**src/rtl/uart_rx.sv**
```systemverilog
// uart_rx: 8N1 serial receiver with a small receive FIFO behind the peripheral bus
module uart_rx #(
    parameter int CLKFREQ    = 50_000_000,
    parameter int BAUD_RATE  = 115200,
    parameter int FIFO_DEPTH = 4
) (
    input  logic        clk_i,
    input  logic        rst_i,
    input  logic        sel_i,
    input  logic        wen_i,
    input  logic [31:0] addr_i,
    input  logic [31:0] data_i,
    output logic [31:0] data_o,
    input  logic        uart_rx_i
);
    localparam logic [15:0] BAUD_DIV = 16'(CLKFREQ / BAUD_RATE);
    localparam logic [15:0] HALF_DIV = BAUD_DIV / 16'd2;
    localparam int AW = $clog2(FIFO_DEPTH);
    localparam logic [AW:0] FULL_CNT = (AW + 1)'(FIFO_DEPTH);

    typedef enum logic [1:0] {S_IDLE, S_START, S_DATA, S_STOP} state_t;

    state_t      r_state, w_next;
    logic        r_sync1, r_sync2, r_prev;
    logic [15:0] r_tcnt;
    logic [2:0]  r_bcnt;
    logic [7:0]  r_shr;
    logic [7:0]  r_mem [FIFO_DEPTH];
    logic [AW-1:0] r_wptr, r_rptr;
    logic [AW:0] r_cnt;
    logic        r_ovr, r_ferr;

    logic w_fall, w_half, w_baud, w_stop_smp, w_valid, w_full;
    logic w_rd, w_pop, w_good, w_push, w_ovr_set, w_ferr_set, w_wst, w_unused;

    assign w_fall     = r_prev & ~r_sync2;
    assign w_half     = r_tcnt == HALF_DIV - 16'd1;
    assign w_baud     = r_tcnt == BAUD_DIV - 16'd1;
    assign w_stop_smp = (r_state == S_STOP) & w_baud;
    assign w_valid    = r_cnt != '0;
    assign w_full     = r_cnt == FULL_CNT;
    assign w_rd       = sel_i & ~wen_i & (addr_i[3:0] == 4'h0);
    assign w_wst      = sel_i & wen_i & (addr_i[3:0] == 4'h4);
    assign w_pop      = w_rd & w_valid;
    assign w_good     = w_stop_smp & r_sync2;
    assign w_push     = w_good & (~w_full | w_pop);
    assign w_ovr_set  = w_good & w_full & ~w_pop;
    assign w_ferr_set = w_stop_smp & ~r_sync2;
    assign w_unused   = ^{addr_i[31:4], data_i[31:4], data_i[1:0]};

    // Synchronize the serial line and keep its previous value for edge detection
    always_ff @(posedge clk_i or posedge rst_i) begin
        if (rst_i) begin
            r_sync1 <= 1'b1;
            r_sync2 <= 1'b1;
            r_prev  <= 1'b1;
        end else begin
            r_sync1 <= uart_rx_i;
            r_sync2 <= r_sync1;
            r_prev  <= r_sync2;
        end
    end

    // Receive FSM state register
    always_ff @(posedge clk_i or posedge rst_i) begin
        if (rst_i) r_state <= S_IDLE;
        else       r_state <= w_next;
    end

    // Next state: start on a falling edge, reject glitches at mid start bit
    always_comb begin
        w_next = r_state;
        unique case (r_state)
            S_IDLE:  w_next = w_fall ? S_START : S_IDLE;
            S_START: w_next = w_half ? (r_sync2 ? S_IDLE : S_DATA) : S_START;
            S_DATA:  w_next = (w_baud && r_bcnt == 3'd7) ? S_STOP : S_DATA;
            S_STOP:  w_next = w_baud ? S_IDLE : S_STOP;
        endcase
    end

    // Baud/bit counters and LSB-first shift register
    always_ff @(posedge clk_i or posedge rst_i) begin
        if (rst_i) begin
            r_tcnt <= '0;
            r_bcnt <= '0;
            r_shr  <= '0;
        end else begin
            unique case (r_state)
                S_IDLE: begin
                    r_tcnt <= '0;
                    r_bcnt <= '0;
                end
                S_START: r_tcnt <= w_half ? 16'd0 : r_tcnt + 16'd1;
                S_DATA: begin
                    r_tcnt <= w_baud ? 16'd0 : r_tcnt + 16'd1;
                    if (w_baud) begin
                        r_bcnt <= r_bcnt + 3'd1;
                        r_shr  <= {r_sync2, r_shr[7:1]};
                    end
                end
                S_STOP: r_tcnt <= w_baud ? 16'd0 : r_tcnt + 16'd1;
            endcase
        end
    end

    // FIFO pointers, occupancy and sticky error flags (set beats clear)
    always_ff @(posedge clk_i or posedge rst_i) begin
        if (rst_i) begin
            r_wptr <= '0;
            r_rptr <= '0;
            r_cnt  <= '0;
            r_ovr  <= 1'b0;
            r_ferr <= 1'b0;
        end else begin
            if (w_push) r_wptr <= r_wptr + 1'b1;
            if (w_pop)  r_rptr <= r_rptr + 1'b1;
            r_cnt  <= r_cnt + (AW + 1)'(w_push) - (AW + 1)'(w_pop);
            r_ovr  <= w_ovr_set  ? 1'b1 : (w_wst & data_i[2]) ? 1'b0 : r_ovr;
            r_ferr <= w_ferr_set ? 1'b1 : (w_wst & data_i[3]) ? 1'b0 : r_ferr;
        end
    end

    // FIFO storage; contents are only visible while count is non-zero
    always_ff @(posedge clk_i) begin
        if (w_push) r_mem[r_wptr] <= r_shr;
    end

    // Combinational register read mux
    always_comb begin
        data_o = '0;
        if (sel_i && addr_i[3:0] == 4'h0) data_o = w_valid ? {24'b0, r_mem[r_rptr]} : 32'd0;
        if (sel_i && addr_i[3:0] == 4'h4) data_o = {28'b0, r_ferr, r_ovr, w_full, w_valid};
    end
endmodule

```
**config.mk**
```make
export PLATFORM = ihp-sg13g2
export DESIGN_NAME = uart_rx
export DESIGN_NICKNAME = d
export VERILOG_FILES = /design/src/rtl/uart_rx.sv
export SDC_FILE = /design/constraint.sdc
export NUM_CORES = 1
export LEC_CHECK = 0
export BUFFER_PORTS_ARGS = -buffer_cell sg13g2_buf_4
export CAP_MARGIN = 20
export CORE_MARGIN = 20
export CORE_UTILIZATION = 39
export DETAILED_ROUTE_END_ITERATION = 12
export SYNTH_ARGS = -nofsm -noshare
export SYNTH_HDL_FRONTEND = slang
export SYNTH_SLANG_ARGS = --single-unit
```
**constraint.sdc**
```tcl
create_clock -name clk_i -period 3 [get_ports clk_i]
set_input_delay 0.6 -clock clk_i [delete_from_list [all_inputs] [get_ports clk_i]]
set_output_delay 0.6 -clock clk_i [all_outputs]
set_load 0.01 [all_outputs]
```
==> summary.md <==
| Metric | Value |
|---|---|
| Status | finished, violations left |
| Failing checks | fanout limit |
| Ant diodes | 0 |
| Clock buffer count from CTS | 17 |
| Gr usage total | 0.0502 |
| Final hold slack | 193 ps |
| Mean post-synth cell area | 20.4 sq um |
| Die area | 0.0292 sq mm |
| Buf/Inv on CP | 3 |
| Data required, critical path | 2400 ps |
| Post-CTS setup buffer count | 0 |
| CTS tree | built |
| Core Area | 0.0163 sq mm |
| Post-Syn Area | 0.00668 sq mm |
| Grt ovf | 0 |
| Min Tclk post-route | 2180 ps |
| CTS H-Tree Depth | 4 |
| Port buffer count | 18 |
| Vias in the first global route | 2600 |
| # setup viols final | 0 |
| Initial antenna violation count | 0 |
| Worst EP arrival | 1580 ps |
| # fillers | 944 |
| Max Freq | 458 MHz |
| 1st-iter DRT viols | 60 |
| Period utilization | 0.728 |
| Routed WL | 10.0 mm |
| Final Cell Area | 0.00758 sq mm |
| Critical path class | in2out |
| Layout area overhead | 13.4% |
| Most frequent cell on the critical path | buf_4 |
| Worst path max stage delay | 290 ps |
| Share of layout cells above drive strength 1 | 0.113 |
| VDD IR max | 0.00373 V |
| Vias per cell | 5.81 |
| Slew @ Worst Pin | 367 ps |
| Final Hold Violating Endpoints | 0 |
| Share of the synthesized area in the top cell type | 0.535 |
| Die height | 171 microns |
| Average routed wire per standard cell | 24.6 microns |
| Largest fanout on the critical path | 6 |
| Max cap viols | 0 |
| Final ANT Viol Nets | 0 |
| Top post-synthesis cells by area | dfrbpq_1 (54%), mux2_1 (12%), mux4_1 (4.6%), buf_1 (3.1%), nor2_1 (2.5%) |
| DRC | 0 |
| Hold Path Class | reg2reg |
| Total power | 2270 uW |
| Netlist cell types | 36 |
| Pre-antenna DRT Iters | 4 |
| CTS hold repair buffers | 0 |
| Clock insertion delay at the later pin of the skew report | 330 ps |
| Detail Placement HPWL | 7.29 mm |
| Fin. max-slew vios | 0 |
| Leak | 0.582 uW |
| Global-route wire length before repair | 16.2 mm |
| # resized after CTS | 0 |
| GP Congestion | 0.514 |
| Max-fanout violation count | 1 |
| Rel. slew slack | 0.854 |
| FF+latch area | 0.00358 sq mm |
| Synth Instances | 328 |
| # IOs | 101 |
| Largest area contributor in the netlist | dfrbpq_1 |
| Die X | 171 microns |
| Top_reg_cell synth | dfrbpq_1 |
| DP Area | 0.00715 sq mm |
| Fin Setup TNS | 0 ps |
| CP max stage cell | nor2_1 |
| Clk buf depth | 2 |
| Largest net degree at the start of global routing | 17 |
| Clock sink count | 73 |
| Sequential share of the synthesized area | 0.535 |
| Most frequent cell after synthesis | dfrbpq_1 |
| Area of the multi-input gates | 0.00268 sq mm |
| Syn. warnings | 1 |
| Nets@finish | 471 |
| N_taps | 0 |
| Pwr Density | 300 mW/mm^2 |
| Setup WS post-layout | 817 ps |
| #FFs+latches synth | 73 |
| Initial core utilization | 0.410 |
| Crit end category | output port |
| Clk root buf | buf_4 |
| Place WS | 820 ps |
| Cell family with most CP delay | simple AND/OR/NAND/NOR gates |
| Synth top cells by count | dfrbpq_1 (73), mux2_1 (44), buf_1 (29), nor2_1 (23), inv_1 (17) |
| Clock-pin slew on the worst setup and hold paths | 30 ps |
| RSZ-0062 raised after global routing | false |
| Startpoint types | primary input |
| Vias | 2364 |
| Worst path cell trace | buf_4, nand2b_1, or3_1, nor2_1, a22oi_1, inv_1, buf_4 |
| Worst Skew | 5.50 ps |
| Rows | 33 |
per-stage QoR:
step,instances,utilization
floorplan,382,-
global placement,383,0.439
detailed placement,383,0.439
CTS,407,0.465
global route,407,0.465
finish,407,0.465
power breakdown:
part           internal [uW]  switching [uW]  total, uW
Combinational           85.3            89.4        175
Clock                    409             264        673
Sequential              1390            36.0       1420
flip-flops by register name, summed over array words and instances, names as in the netlist, 2 cells and up:
name / flops
r_mem: 32
r_cnt: 3
r_bcnt: 3
r_tcnt: 16
r_wptr: 2
r_state: 2
r_shr: 8
r_rptr: 2
routing by layer:
layer,share of wire,vias to the layer above,routed length (microns),GRT usage
Metal4,0.0037,0,37,0
Metal5,0,-,0,0
Metal3,0.49,14,4940,0.0886
Metal2,0.50,1063,5050,0.115
Metal1,-,1287,-,-
cells by family after synthesis:
kind of cell           after synthesis  share of synthesized area
AND/OR/NAND/NOR                    103                      0.153
flip-flops                          73                      0.535
multiplexers                        53                      0.168
buffers and inverters               53                     0.0624
AO/OA/AOI/OAI                       25                     0.0380
XOR/XNOR                            19                     0.0413
other                                2                    0.00217
path summary, 6_finish.rpt:
kind | start | end | slack, ps | depth (start not counted)
worst max register to register | r_tcnt[0]$_DFF_PP0_ | r_mem[0][4]$_DFFE_PP_ | 1450 | 6
worst max-delay path | addr_i[3] | data_o[3] | 820 | 7
worst min-delay path | r_sync1$_DFF_PP1_ | r_sync2$_DFF_PP1_ | 190 | 0
max in group asynchronous | rst_i | r_tcnt[2]$_DFF_PP0_ | 1870 | 4
min in group asynchronous | rst_i | r_rptr[1]$_DFFE_PP0P_ | 630 | 2
worst min register to register | r_sync1$_DFF_PP1_ | r_sync2$_DFF_PP1_ | 190 | 0
placed cells by master (no fill, tap or decap), types with 5 or more instances in the layout:
cell type / n
nand3_1: 11
and2_1: 10
nand2_1: 9
nand4_1: 8
xnor2_1: 11
inv_1: 24
dfrbpq_1: 73
buf_8: 16
and4_1: 5
a21oi_1: 10
nor3_1: 5
buf_4: 19
buf_1: 19
a21o_1: 5
tielo: 24
xor2_1: 8
mux2_1: 44
mux4_1: 8
tiehi: 32
a22oi_1: 5
nor2_1: 23
o21ai_1: 5
cell type report:
| type | count | share of cell area |
|---|---|---|
| tie | 56 | 0.0536 |
| sequential | 73 | 0.472 |
| inverter | 17 | 0.0122 |
| clock inverter | 7 | 0.00503 |
| multi-input combinational | 200 | 0.353 |
| timing repair buffer | 37 | 0.0527 |
| clock buffer | 17 | 0.0517 |
(Power assumes the default switching activity.)
